<file path="src/rtl/line_arbiter_if.sv">
// Bundle of the I-cache, D-cache and L2 line ports around line_arbiter.
// slave is the arbiter's view; master is the surrounding caches and L2.
interface line_arbiter_if;
  logic         i_read;
  logic [15:0]  i_address;
  logic [127:0] i_rdata;
  logic         i_resp;

  logic         d_read;
  logic         d_write;
  logic [15:0]  d_address;
  logic [127:0] d_wdata;
  logic [127:0] d_rdata;
  logic         d_resp;

  logic         l2_read;
  logic         l2_write;
  logic [15:0]  l2_address;
  logic [127:0] l2_wdata;
  logic [127:0] l2_rdata;
  logic         l2_resp;

  modport slave (
    input  i_read,
    input  i_address,
    output i_rdata,
    output i_resp,
    input  d_read,
    input  d_write,
    input  d_address,
    input  d_wdata,
    output d_rdata,
    output d_resp,
    output l2_read,
    output l2_write,
    output l2_address,
    output l2_wdata,
    input  l2_rdata,
    input  l2_resp
  );

  modport master (
    output i_read,
    output i_address,
    input  i_rdata,
    input  i_resp,
    output d_read,
    output d_write,
    output d_address,
    output d_wdata,
    input  d_rdata,
    input  d_resp,
    input  l2_read,
    input  l2_write,
    input  l2_address,
    input  l2_wdata,
    output l2_rdata,
    output l2_resp
  );
endinterface

</file>
<file path="src/rtl/line_arbiter.sv">
// Round-robin arbiter sharing one L2 line port between I-cache and D-cache.
// One transaction at a time; requests are sampled only in IDLE.
module line_arbiter (
  input  logic          clk,
  input  logic          reset,
  line_arbiter_if.slave bus
);

  typedef enum logic [1:0] {
    IDLE,
    SERVE_I,
    SERVE_D,
    RESP
  } state_t;

  state_t         state;
  state_t         state_nx;
  logic           last_grant;
  logic           last_grant_nx;
  logic           op_write;
  logic           op_write_nx;
  logic [15:0]    addr_q;
  logic [15:0]    addr_nx;
  logic [127:0]   wdata_q;
  logic [127:0]   wdata_nx;
  logic [127:0]   line_q;
  logic [127:0]   line_nx;

  logic           i_req;
  logic           d_req;
  logic           grant_any;
  logic           grant_d;

  assign i_req = bus.i_read;
  assign d_req = bus.d_read | bus.d_write;

  // Tie goes to the side opposite the last grant (1 = D).
  always_comb begin
    grant_any = 1'b0;
    grant_d   = 1'b0;
    unique case (1'b1)
      (i_req & d_req): begin
        grant_any = 1'b1;
        grant_d   = ~last_grant;
      end
      (i_req & ~d_req): begin
        grant_any = 1'b1;
        grant_d   = 1'b0;
      end
      (~i_req & d_req): begin
        grant_any = 1'b1;
        grant_d   = 1'b1;
      end
      default: begin
        grant_any = 1'b0;
        grant_d   = 1'b0;
      end
    endcase
  end

  always_comb begin
    state_nx      = state;
    last_grant_nx = last_grant;
    op_write_nx   = op_write;
    addr_nx       = addr_q;
    wdata_nx      = wdata_q;
    line_nx       = line_q;
    unique case (state)
      IDLE: begin
        if (grant_any) begin
          state_nx      = grant_d ? SERVE_D : SERVE_I;
          last_grant_nx = grant_d;
          // Read+write together is a write; I side never writes.
          op_write_nx   = grant_d & bus.d_write;
          addr_nx       = grant_d ? bus.d_address
                                  : bus.i_address;
          if (grant_d && bus.d_write) begin
            wdata_nx = bus.d_wdata;
          end
        end
      end
      SERVE_I, SERVE_D: begin
        if (bus.l2_resp) begin
          line_nx  = bus.l2_rdata;
          state_nx = RESP;
        end
      end
      RESP: begin
        state_nx = IDLE;
      end
      default: begin
        state_nx = IDLE;
      end
    endcase
  end

  always_ff @(posedge clk) begin
    if (reset) begin
      state      <= IDLE;
      last_grant <= 1'b1;
      op_write   <= 1'b0;
      addr_q     <= '0;
      wdata_q    <= '0;
      line_q     <= '0;
    end else begin
      state      <= state_nx;
      last_grant <= last_grant_nx;
      op_write   <= op_write_nx;
      addr_q     <= addr_nx;
      wdata_q    <= wdata_nx;
      line_q     <= line_nx;
    end
  end

  assign bus.l2_read    = (state == SERVE_I) |
                          ((state == SERVE_D) & ~op_write);
  assign bus.l2_write   = (state == SERVE_D) & op_write;
  assign bus.l2_address = addr_q;
  assign bus.l2_wdata   = wdata_q;

  assign bus.i_rdata = line_q;
  assign bus.d_rdata = line_q;
  assign bus.i_resp  = (state == RESP) & ~last_grant;
  assign bus.d_resp  = (state == RESP) & last_grant;

endmodule

</file>
<file path="src/flat_wrapper.sv">
// flat-port wrapper written by rule: the top's interface ports become plain ports
module line_arbiter_flat 
  (clk, reset, bus_i_read, bus_i_address, bus_i_rdata, bus_i_resp, bus_d_read, bus_d_write, bus_d_address, bus_d_wdata, bus_d_rdata, bus_d_resp, bus_l2_read, bus_l2_write, bus_l2_address, bus_l2_wdata, bus_l2_rdata, bus_l2_resp);
  line_arbiter_if bus_i ();
  input  logic clk;
  input  logic reset;
  input wire logic [$bits(bus_i.i_read)-1:0] bus_i_read;
  input wire logic [$bits(bus_i.i_address)-1:0] bus_i_address;
  output wire logic [$bits(bus_i.i_rdata)-1:0] bus_i_rdata;
  output wire logic [$bits(bus_i.i_resp)-1:0] bus_i_resp;
  input wire logic [$bits(bus_i.d_read)-1:0] bus_d_read;
  input wire logic [$bits(bus_i.d_write)-1:0] bus_d_write;
  input wire logic [$bits(bus_i.d_address)-1:0] bus_d_address;
  input wire logic [$bits(bus_i.d_wdata)-1:0] bus_d_wdata;
  output wire logic [$bits(bus_i.d_rdata)-1:0] bus_d_rdata;
  output wire logic [$bits(bus_i.d_resp)-1:0] bus_d_resp;
  output wire logic [$bits(bus_i.l2_read)-1:0] bus_l2_read;
  output wire logic [$bits(bus_i.l2_write)-1:0] bus_l2_write;
  output wire logic [$bits(bus_i.l2_address)-1:0] bus_l2_address;
  output wire logic [$bits(bus_i.l2_wdata)-1:0] bus_l2_wdata;
  input wire logic [$bits(bus_i.l2_rdata)-1:0] bus_l2_rdata;
  input wire logic [$bits(bus_i.l2_resp)-1:0] bus_l2_resp;
  assign bus_i.i_read = bus_i_read;
  assign bus_i.i_address = bus_i_address;
  assign bus_i_rdata = bus_i.i_rdata;
  assign bus_i_resp = bus_i.i_resp;
  assign bus_i.d_read = bus_d_read;
  assign bus_i.d_write = bus_d_write;
  assign bus_i.d_address = bus_d_address;
  assign bus_i.d_wdata = bus_d_wdata;
  assign bus_d_rdata = bus_i.d_rdata;
  assign bus_d_resp = bus_i.d_resp;
  assign bus_l2_read = bus_i.l2_read;
  assign bus_l2_write = bus_i.l2_write;
  assign bus_l2_address = bus_i.l2_address;
  assign bus_l2_wdata = bus_i.l2_wdata;
  assign bus_i.l2_rdata = bus_l2_rdata;
  assign bus_i.l2_resp = bus_l2_resp;
  line_arbiter u_core (.clk(clk), .reset(reset), .bus(bus_i));
endmodule
</file>
<file path="config.mk">
export PLATFORM = ihp-sg13g2
export DESIGN_NAME = line_arbiter_flat
export DESIGN_NICKNAME = d
export VERILOG_FILES = /design/src/rtl/line_arbiter_if.sv /design/src/rtl/line_arbiter.sv /design/src/flat_wrapper.sv
export SDC_FILE = /design/constraint.sdc
export NUM_CORES = 1
export LEC_CHECK = 0
export ABC_AREA = 1
export BUFFER_PORTS_ARGS = -buffer_cell sg13g2_buf_2
export CORE_AREA = 20 20 253 256
export CTS_CLUSTER_SIZE = 8
export DETAILED_ROUTE_END_ITERATION = 6
export DIE_AREA = 0 0 273 276
export PLACE_DENSITY = 0.78
export SLEW_MARGIN = 20
export SYNTH_ARGS = -nofsm -noshare
export SYNTH_HDL_FRONTEND = slang
export SYNTH_SLANG_ARGS = --single-unit
</file>
<file path="constraint.sdc">
create_clock -name clk -period 1.09 [get_ports clk]
set_clock_uncertainty 0.1 [all_clocks]
set_input_delay 0.218 -clock clk [delete_from_list [all_inputs] [get_ports clk]]
set_output_delay 0.218 -clock clk [all_outputs]
set_load 0.03 [all_outputs]
</file>
======== Yosys cells after proc, flatten, opt, wreduce, memory -nomap -nowiden ========
Index checks and enable logic that the tools add are counted.
cells by class
  bitwise gates (word level) .............. 14
  reductions and logical operators ........ 8
  eq/ne operators ......................... 5
  multiplexer cells ....................... 7
operators by type and width
  cell                number
  $mux 16             1
  $and 1x1->1         8
  $mux 2              3
  $pmux 2 s3          1
  $reduce_and 2->1    3
  $eq 2x2->1 const B  2
  $not 1->1           4
  $reduce_and 3->1    1
  $reduce_or 3->1     1
  $eq 2x1->1 const B  1
  $logic_not 2->1     1
  $ne 2x1->1 const B  1
  $ne 2x2->1 const B  1
  $or 1x1->1          2
  $pmux 1 s2          1
  $reduce_or 2->1     1
  $logic_and 1x1->1   1
  $mux 1              1
storage, ports and cells
  output and inout port bits .............. 404
  word-level logic and storage cells ...... 40
  bits of input ports ..................... 294
  bits in registers ....................... 276

======== Logic depth before layout (Yosys ltp) ========
Gate-level depths: netlist of the first run.
  depth in word-level cells ............... 7
  mapped depth ............................ 9
  mapped depth without buffers ............ 8

======== Least setup slack after synthesis of the first run ========
No wires, ideal clock.
  path type ............................... register to register
  start ................................... reg u_core.state[1]
  end ..................................... reg u_core.line_q[0] (netlist: u_core.bus.d_rdata[0])
  setup time .............................. 0.123 ns
  cell stages (with the launch flop) ...... 9
  required time ........................... 0.867 ns
  path slack .............................. 0.075 ns
  data arrival time ....................... 0.792 ns
  path buffers ............................ 3
  clock period less this slack ............ 1.015 ns
  cells stage by stage .................... dfrbpq_1 -> nand2_2 -> nand2_2 -> nand2_2 -> buf_8 -> buf_16 -> buf_16 -> o21ai_1 -> a21oi_1
between the ends
  cells in the longest elaborated chain, start to end .. 3
  elaborated cells on any way between the ends .. 4
  those cells by class .................... eq/ne: 2; reduce/logical: 2
RTL lines
  what                                      RTL line             text
  start, declared                           line_arbiter.sv:16   state_t state;
  start signal, assigned                    line_arbiter.sv:106  state <= state_nx;
  $eq 2x2->1 or $eq 2x1->1 (tied branches)  line_arbiter.sv:68   unique case (state)
  $reduce_or 2->1 *                         line_arbiter.sv:68
  $reduce_and 2->1 (no source line) *       -
  end signal, assigned                      line_arbiter.sv:111  line_q <= line_nx;
  end, declared                             line_arbiter.sv:26   logic [127:0] line_q;
Every way passes the cells marked *; elsewhere a longest branch is shown, timed or not.
A chain may end at the register's enable or synchronous reset.

======== Worst setup path in the final report of the first run ========
  start ................................... reg u_core.state[0]
  end ..................................... reg u_core.line_q[104] (netlist: u_core.bus.d_rdata[104])
Same word-level chain as after synthesis.

==> flow_summary.json, run 1 <==
{
  "maxSlewHeadroom_pct": 91.2,
  "initial_utilization_pct": 42.8,
  "crit_fanout": 6,
  "synth.top_cells.by_area": "dfrbpq_1 59%, a21oi_1 12%, o21ai_1 11%",
  "status": "finished, violations left",
  "syn_area_per_cell_sq_um": 16.7,
  "hold_viol_final": 0,
  "yosysTopAreaCell": "dfrbpq_1",
  "die_x_um": 273,
  "cts_tree": "done",
  "ys_types": 19,
  "muxShareOfSynthArea_pct": 0,
  "fin_util_pct": 71.3,
  "synth_compound_area_share_pct": 22.4,
  "antenna_found_initial": 0,
  "synthXorXnorAreaFrac_pct": 0,
  "synth_comb_area_leader": "compound AO/OA/AOI/OAI gates",
  "crit_arrival_ns": 1.47,
  "yosysSeqAreaShare_pct": 58.9,
  "totalWireLength_um": 87800,
  "dieArea_sq_mm": 0.0753,
  "worstSetupStartpointType": "flop",
  "num_antenna_cells": 0,
  "drv_cap": 0,
  "drtIter0Drc": 1256,
  "cp.required_ns": 1.16,
  "via_per_inst": 5.79,
  "drtAntennaViolNets": 0,
  "r2r_slack_ns": -0.31,
  "peakVddDrop_uv": 17900,
  "clk_latency_ns": 0.31,
  "synthToLayoutAreaGrowth_pct": 66.6,
  "first_global_vias": 13400,
  "dr_wl_metal4_um": 7830,
  "synth-simple-area-share_pct": 1.46,
  "slowest_delay_ns": 0.20,
  "yosysWarnings": 1,
  "post_drt_wl_per_cell_um": 34.5,
  "n_fill_cell": 2069,
  "path_clk_slew_ns": 0.03,
  "path_class": "reg -> reg",
  "p_per_area_mw_per_mm2": 1190,
  "crit_slowest_cell": "dfrbpq_2",
  "gp_congestion": 0.634,
  "cp_cell_sequence": "buf_2, inv_4, nand2_2, buf_1, nand2_2, nand2_2, buf_8, buf_8, buf_8, buf_4, o21ai_1, a21oi_1",
  "first_pass_iters": 5,
  "tightestPinTransition_ns": 0.221,
  "rsz0062_at_grt": "true",
  "cp-end-kind": "flop",
  "min_path_type": "in -> reg",
  "drv_slew": 0,
  "layout_common_cells": "729 x buf_2, 276 x tiehi, 274 x o21ai_1, 270 x dfrbpq_1, 260 x inv_1",
  "grtUsageTotal_pct": 13.5,
  "cts.path.max_buffers": 3,
  "cts_max_level": 3,
  "synth_area_sq_mm": 0.0230,
  "violations": "setup timing",
  "die_h_um": 276,
  "routed-via-count": 14700,
  "grt_pass1_wl_um": 114000,
  "grt.overflow.total": 0,
  "syn_inst": 1372,
  "leakage_nw": 1410,
  "post-route-worst-setup-slack_ns": -0.307,
  "final_area_sq_mm": 0.0383,
  "drt-metal2-wl_um": 46400,
  "drv_fanout": 0,
  "coreArea_sq_mm": 0.0537,
  "io_buffers": 697,
  "tap_cells": 0,
  "whs_ns": 0.0203,
  "final.min_clock_period_ns": 1.40,
  "final_common_cell": "buf_2",
  "cts_root_buf": "buf_8",
  "drc": 0,
  "max_freq_mhz": 716,
  "cts_sinks": 276,
  "ys_ff_latch": 276,
  "period_share_pct": 128,
  "synth_top_cell_area_share_pct": 58.9,
  "drive_above_1_share_pct": 38.5,
  "setup_viol": 279,
  "routed-wl-metal3_um": 33600,
  "dp_hpwl_um": 59100,
  "rows": 61,
  "place_area_sq_mm": 0.0309,
  "grt_max_degree": 9,
  "cts_buffers": 44,
  "pin_count": 698,
  "nNetsFinal": 2836
}
-- area by class of cell --
cell class	instances	area (sq um)	share of cell area (%)
Multi-Input combinational cell	608	5690	14.9
Inverter	265	1470	3.84
Clock buffer	49	2030	5.30
Clock inverter	1	10.9	0.0284
Timing Repair Buffer	1071	13500	35.4
Tie cell	276	2000	5.23
Sequential cell	276	13500	35.4
-- layer usage --
layer	global-route usage (%)	vias up	share of wire, %
Metal5	0	-	0.063
Metal4	1.37	8	8.9
Metal3	18.6	1002	38
Metal2	35.6	7121	53
Metal1	-	6603	-
-- flip-flops by register name, summed over array words and instances (netlist names) --
signal / count
u_core.bus.d_rdata: 128
u_core.last_grant: 1
u_core.bus.l2_wdata: 128
u_core.op_write: 1
u_core.bus.l2_address: 16
u_core.state: 2
-- worst max-delay path: cells and delay by family, from the launching register on --
kind	cells	cell delay, ns
compound gates	2	0.21
simple gates	3	0.20
buf+inv	7	0.55
flops	1	0.20
-- cell usage after synthesis --
library cell,count
a21oi_1,292
dfrbpq_1,276
o21ai_1,274
inv_1,260
buf_1,147
nand2_1,27
buf_2,24
buf_4,24
buf_8,16
buf_16,11
nand2_2,4
nand3_1,4
inv_4,3
nor2_1,3
inv_2,2
nand2b_1,2
nor2_2,1
nor2b_1,1
tiehi,1
-- path summary, 6_finish.rpt --
kind / start / endpoint / cells after the start
hold / removal: bus_l2_rdata[122] / u_core.bus.d_rdata[122] / 3
setup reg to reg: u_core.state[0] / u_core.bus.d_rdata[104] / 12
hold reg to reg: u_core.bus.l2_wdata[46] / u_core.bus.l2_wdata[46] / 2
setup / recovery: u_core.state[0] / u_core.bus.d_rdata[104] / 12
-- power breakdown --
group | internal, mW | total [mW] | switching (mW)
Combinational | 7.82 | 17.5 | 9.71
Sequential | 17.6 | 19.0 | 1.44
Clock | 5.93 | 9.11 | 3.18
-- metrics by stage --
step | setup TNS (ns) | setup WS [ns] | std cells | power [mW]
CTS | -28.30 | -0.205 | 2513 | 43.8
finish | -47.85 | -0.307 | 2546 | 45.6
global placement | -13.30 | -0.143 | 2317 | 31.2
floorplan | 0 | 0.0752 | 1647 | 27.1
detailed placement | -28.40 | -0.380 | 2319 | 31.6
global route | -63.09 | -0.357 | 2546 | 46.9
-- kinds of logic after synthesis --
kind of cell | count (synthesis)
AO/OA/AOI/OAI | 566
buffers and inverters | 487
flip-flops | 276
other | 1
AND/OR/NAND/NOR | 42
-- timing repair --
| action | 4_1_cts | 5_1_grt |
|---|---|---|
| setup buffers | 43 | 28 |
| hold buffers | 112 | 17 |
| endpoints found under the hold margin | 110 | 17 |
| setup endpoints to repair | 268 | 287 |
| gates resized for setup | 218 | 87 |
| pin swaps | 51 | 64 |
(Power assumes the default switching activity.)
==> run 2, diff against run 1 <==
--- a/config.mk
+++ b/config.mk
@@ -12,6 +12,7 @@
 export DETAILED_ROUTE_END_ITERATION = 6
 export DIE_AREA = 0 0 273 276
 export PLACE_DENSITY = 0.78
+export REMOVE_ABC_BUFFERS = 1
 export SLEW_MARGIN = 20
 export SYNTH_ARGS = -nofsm -noshare
 export SYNTH_HDL_FRONTEND = slang
==> flow_summary.json, run 2 (synthesis results as in run 1) <==
{
  "post-route-worst-setup-slack_ns": -0.242,
  "setup_viol": 270,
  "placedCellCount": 2335,
  "path_clk_slew_ns": 0.03,
  "p_total_mw": 43.8,
  "dieArea_sq_mm": 0.0753,
  "hold_viol_final": 0,
  "slowest_delay_ns": 0.20,
  "cts_tree": "done",
  "switchingPower_mw": 13.6,
  "rsz0062_at_grt": "true",
  "num_antenna_cells": 0,
  "pin_count": 698,
  "status": "finished, violations left",
  "intPower_mw": 30.1,
  "final_common_cell": "buf_2",
  "drc": 0,
  "drt-metal2-wl_um": 38500,
  "tap_cells": 0,
  "tightestPinTransition_ns": 0.182,
  "maxSlewHeadroom_pct": 92.7,
  "timing.critical_path.mode_cell": "buf_8",
  "path_class": "reg -> reg",
  "cp_cell_sequence": "buf_2, nor2_2, nand3_1, buf_8, buf_16, buf_8, o21ai_1, a21oi_2",
  "crit_fanout": 8,
  "clk_latency_ns": 0.31,
  "peakVddDrop_uv": 18000,
  "synthToLayoutAreaGrowth_pct": 57.8,
  "cp-end-kind": "flop",
  "totalWireLength_um": 77500,
  "routed-via-count": 13100,
  "cts_sinks": 276,
  "dp_hpwl_um": 58600,
  "rows": 61,
  "min_path_type": "in -> reg",
  "layout_common_cells": "737 x buf_2, 276 x tiehi, 274 x o21ai_1, 274 x dfrbpq_1, 260 x inv_1",
  "grt.overflow.total": 0,
  "cts_root_buf": "buf_8",
  "drv_cap": 0,
  "fin_tns_setup_ns": -26.96,
  "worstSetupStartpointType": "flop",
  "crit_arrival_ns": 1.41,
  "dr_wl_metal4_um": 4050,
  "cts.path.max_buffers": 3,
  "cts_max_level": 3,
  "die_x_um": 273,
  "drv_slew": 0,
  "dpl_worst_slack_ns": -0.202,
  "p_per_area_mw_per_mm2": 1210,
  "coreArea_sq_mm": 0.0537,
  "cts_buffers": 44,
  "antenna_found_initial": 0,
  "violations": "setup timing",
  "post_drt_wl_per_cell_um": 31.2,
  "drtIter0Drc": 837,
  "drtAntennaViolNets": 0,
  "drv_fanout": 0,
  "leakage_nw": 1470,
  "grt_pass1_wl_um": 102000,
  "swShare_pct": 31.1,
  "whs_path_depth": 3,
  "gp_congestion": 0.646,
  "pwr-share-seq_pct": 43.2,
  "pwr-share-clk_pct": 20.6,
  "grtUsageTotal_pct": 11.9,
  "initial_utilization_pct": 42.8,
  "rr_worst_depth": 8,
  "first_global_vias": 12700,
  "cp.required_ns": 1.17,
  "max_freq_mhz": 751,
  "period_share_pct": 122,
  "crit_slowest_cell": "dfrbpq_2",
  "final.min_clock_period_ns": 1.33,
  "routed-wl-metal3_um": 34500,
  "via_per_inst": 5.30,
  "grt_max_degree": 9,
  "p_comb_share_pct": 36.2,
  "drive_above_1_share_pct": 39.0,
  "io_buffers": 697,
  "nNetsFinal": 2769,
  "first_pass_iters": 5,
  "die_h_um": 276,
  "instances_no_fill": 2479
}
run 2: cell types whose count changed in the layout (fill, tap and decap cells not counted), sizes merged:
cell	previous run	this run
dlygate4sd3	129	73
buf	991	980
run 2: worst max-delay path, delay by kind of cell, from the launching register on:
kind,cells,cell delay [ns]
buffers and inverters,4,0.43
DFF,1,0.20
AOI/OAI and AO/OA,2,0.21
and+or+nand+nor,2,0.26
run 2: timing repair:
| item | in CTS | in global routing |
|---|---|---|
| hold endpoints to repair | 52 | 20 |
| setup buffers | 8 | 15 |
| pin swaps | 8 | 50 |
| gates resized for setup | 68 | 151 |
| endpoints found under the setup margin | 249 | 282 |
| hold buffers | 53 | 20 |
run 2: final timing paths:
path / startpoint / endpoint / slack, ns
max: u_core.state[0] / u_core.bus.l2_wdata[65] / -0.24
min: bus_l2_rdata[77] / u_core.bus.d_rdata[77] / 0.01
max reg2reg: u_core.state[0] / u_core.bus.l2_wdata[65] / -0.24
min reg2reg: u_core.bus.l2_wdata[121] / u_core.bus.l2_wdata[121] / 0.18
run 2: final cells by class:
type	count	area, sq um
multi-input cells	608	5700
repair buffers	1004	11500
inverters	265	1460
clock buffers	49	2030
fillers	2261	17400
clock inverters	1	10.9
tie cells	276	2000
flip-flops and latches	276	13500
run 2: layer usage:
layer | GRT usage [%] | share of wire (%)
Metal4 | 0.918 | 5.2
Metal3 | 19.4 | 45
Metal5 | 0.166 | 0.45
Metal2 | 27.9 | 50
run 2: power groups by stage:
stage | Clock (mW) | Sequential, mW | Combinational (mW)
global placement | 0 | 18.8 | 12.6
floorplan | 0 | 19.8 | 2.42
CTS | 9.05 | 18.8 | 13.8
global route | 9.41 | 19.1 | 16.7
finish | 9.01 | 18.9 | 15.8
detailed placement | 0 | 18.9 | 12.9
run 2: metrics by stage:
stage                     instance area [sq um]  hold slack, ns  utilization [%]
after global placement                    31100           0.174             58.0
after CTS                                 34600        0.000178             64.5
after detailed placement                  31200           0.178             58.1
after floorplan                           22500           0.171                -
after global routing                      36200        -0.00249             67.5
final                                     36200          0.0150             67.5
==> run 3, diff against run 2 <==
==> constraint.sdc (replaced) <==
create_clock -name clk -period 1.09 [get_ports clk]
set_clock_uncertainty 0.1 [all_clocks]
set_input_delay 0.0545 -clock clk [delete_from_list [all_inputs] [get_ports clk]]
set_output_delay 0.0545 -clock clk [all_outputs]
set_load 0.03 [all_outputs]
==> flow_summary.json, run 3 (synthesis results as in run 1) <==
{
  "dpl_worst_slack_ns": -0.249,
  "totalWireLength_um": 112000,
  "r2r-end": "u_core.bus.l2_wdata[117]",
  "die_x_um": 273,
  "drt-metal2-wl_um": 51500,
  "dp_hpwl_um": 59400,
  "antenna_found_initial": 0,
  "whs_ns": 0.130,
  "dr_wl_metal4_um": 15100,
  "crit_arrival_ns": 1.43,
  "routed-wl-metal3_um": 44800,
  "final_area_sq_mm": 0.0411,
  "synthToLayoutAreaGrowth_pct": 78.9,
  "drive_above_1_share_pct": 36.9,
  "drv_fanout": 0,
  "coreArea_sq_mm": 0.0537,
  "num_antenna_cells": 0,
  "grt.overflow.total": 0,
  "die_h_um": 276,
  "path_clk_slew_ns": 0.03,
  "peakVddDrop_uv": 24700,
  "hold_viol_final": 0,
  "dieArea_sq_mm": 0.0753,
  "whs_path_depth": 5,
  "place_area_sq_mm": 0.0310,
  "r2r_slack_ns": -0.28,
  "initial_utilization_pct": 42.8,
  "rsz0062_at_grt": "true",
  "min_from": "bus_d_write",
  "crit_fanout": 8,
  "grt_max_degree": 9,
  "gp_congestion": 0.642,
  "hold_end": "u_core.bus.l2_wdata[76]",
  "status": "finished, violations left",
  "via_per_inst": 6.26,
  "leakage_nw": 1330,
  "cts_root_buf": "buf_8",
  "violations": "setup timing",
  "grtUsageTotal_pct": 16.0,
  "fin_tns_setup_ns": -28.08,
  "worstSetupStartpointType": "flop",
  "cts.path.max_buffers": 3,
  "routed-via-count": 17100,
  "r2r_start": "u_core.state[1]",
  "p_per_area_mw_per_mm2": 1170,
  "first_pass_iters": 5,
  "setup_viol": 263,
  "cts_sinks": 276,
  "drv_cap": 0,
  "maxSlewHeadroom_pct": 89.2,
  "clk_latency_ns": 0.30,
  "cts_buffers": 44,
  "final.min_clock_period_ns": 1.37,
  "cp.required_ns": 1.15,
  "pin_count": 698,
  "drv_slew": 0,
  "drc": 0,
  "cts_tree": "done",
  "rows": 61,
  "drtAntennaViolNets": 0,
  "tap_cells": 0,
  "grt_pass1_wl_um": 135000,
  "first_global_vias": 15300,
  "max_freq_mhz": 731,
  "rr_worst_depth": 8,
  "cp-end-kind": "flop",
  "tightestPinTransition_ns": 0.271,
  "layout_common_cells": "734 x buf_2, 291 x dlygate4sd3_1, 276 x tiehi, 274 x o21ai_1, 274 x dfrbpq_1",
  "post-route-worst-setup-slack_ns": -0.278,
  "drtIter0Drc": 1945,
  "final_common_cell": "buf_2",
  "post_drt_wl_per_cell_um": 40.9,
  "path_class": "reg -> reg",
  "min_path_type": "in -> reg",
  "period_share_pct": 125,
  "cts_max_level": 3,
  "nNetsFinal": 3021,
  "io_buffers": 697
}
-- run 3: area by class of cell --
cell class              instances  area (sq um)
flip-flops and latches        276         13500
clock inverters                 1          10.9
inverters                     265          1470
multi-input cells             608          5870
fillers                      1692         12600
clock buffers                  49          2030
repair buffers               1256         16200
tie cells                     276          2000
-- run 3: power breakdown --
group,switching (mW),total (mW),internal [mW]
Sequential,1.72,19.3,17.5
Combinational,10.9,19.3,8.43
Clock,3.48,9.41,5.93
-- run 3: how the worst max path moves through the flow --
stage                          startpoint                       end  cells past startpoint
after floorplan           u_core.state[1]    u_core.bus.l2_wdata[0]                      4
after CTS                 u_core.state[0]   u_core.bus.l2_wdata[57]                      9
after detailed placement  u_core.state[0]    u_core.bus.d_rdata[86]                     10
after global routing      u_core.state[0]   u_core.bus.d_rdata[103]                     10
final                     u_core.state[1]  u_core.bus.l2_wdata[117]                      8
after global placement    u_core.state[0]   u_core.bus.d_rdata[106]                      9
-- run 3: repair_timing --
item	in CTS	in global routing
setup buffers	13	48
hold buffers	290	1
endpoints found under the setup margin	227	275
hold endpoints to repair	276	1
pin swaps	26	79
gates resized for setup	103	243
-- run 3: per-layer routing --
layer | up-vias | global-route usage, % | part of all wire [%]
Metal1 | 6977 | - | -
Metal2 | 8403 | 39.2 | 46
Metal3 | 1675 | 23.3 | 40
Metal4 | 37 | 3.08 | 14
Metal5 | - | 0.0508 | 0.27
-- run 3: per-stage QoR --
stage | util [%] | total power, mW | cells
finish | 76.6 | 48.0 | 2731
global route | 76.6 | 48.9 | 2731
CTS | 72.0 | 42.6 | 2686
detailed placement | 57.7 | 31.8 | 2337
global placement | 57.6 | 31.4 | 2332
floorplan | - | 22.2 | 1425
-- run 3: critical path: stages (launching register included) --
cell and delay, ns:
dfrbpq_2 0.21, nor2_2 0.08, nand3_1 0.14, buf_8 0.14, buf_16 0.10, buf_16 0.08, buf_16 0.07, o21ai_1 0.20
a21oi_1 0.11
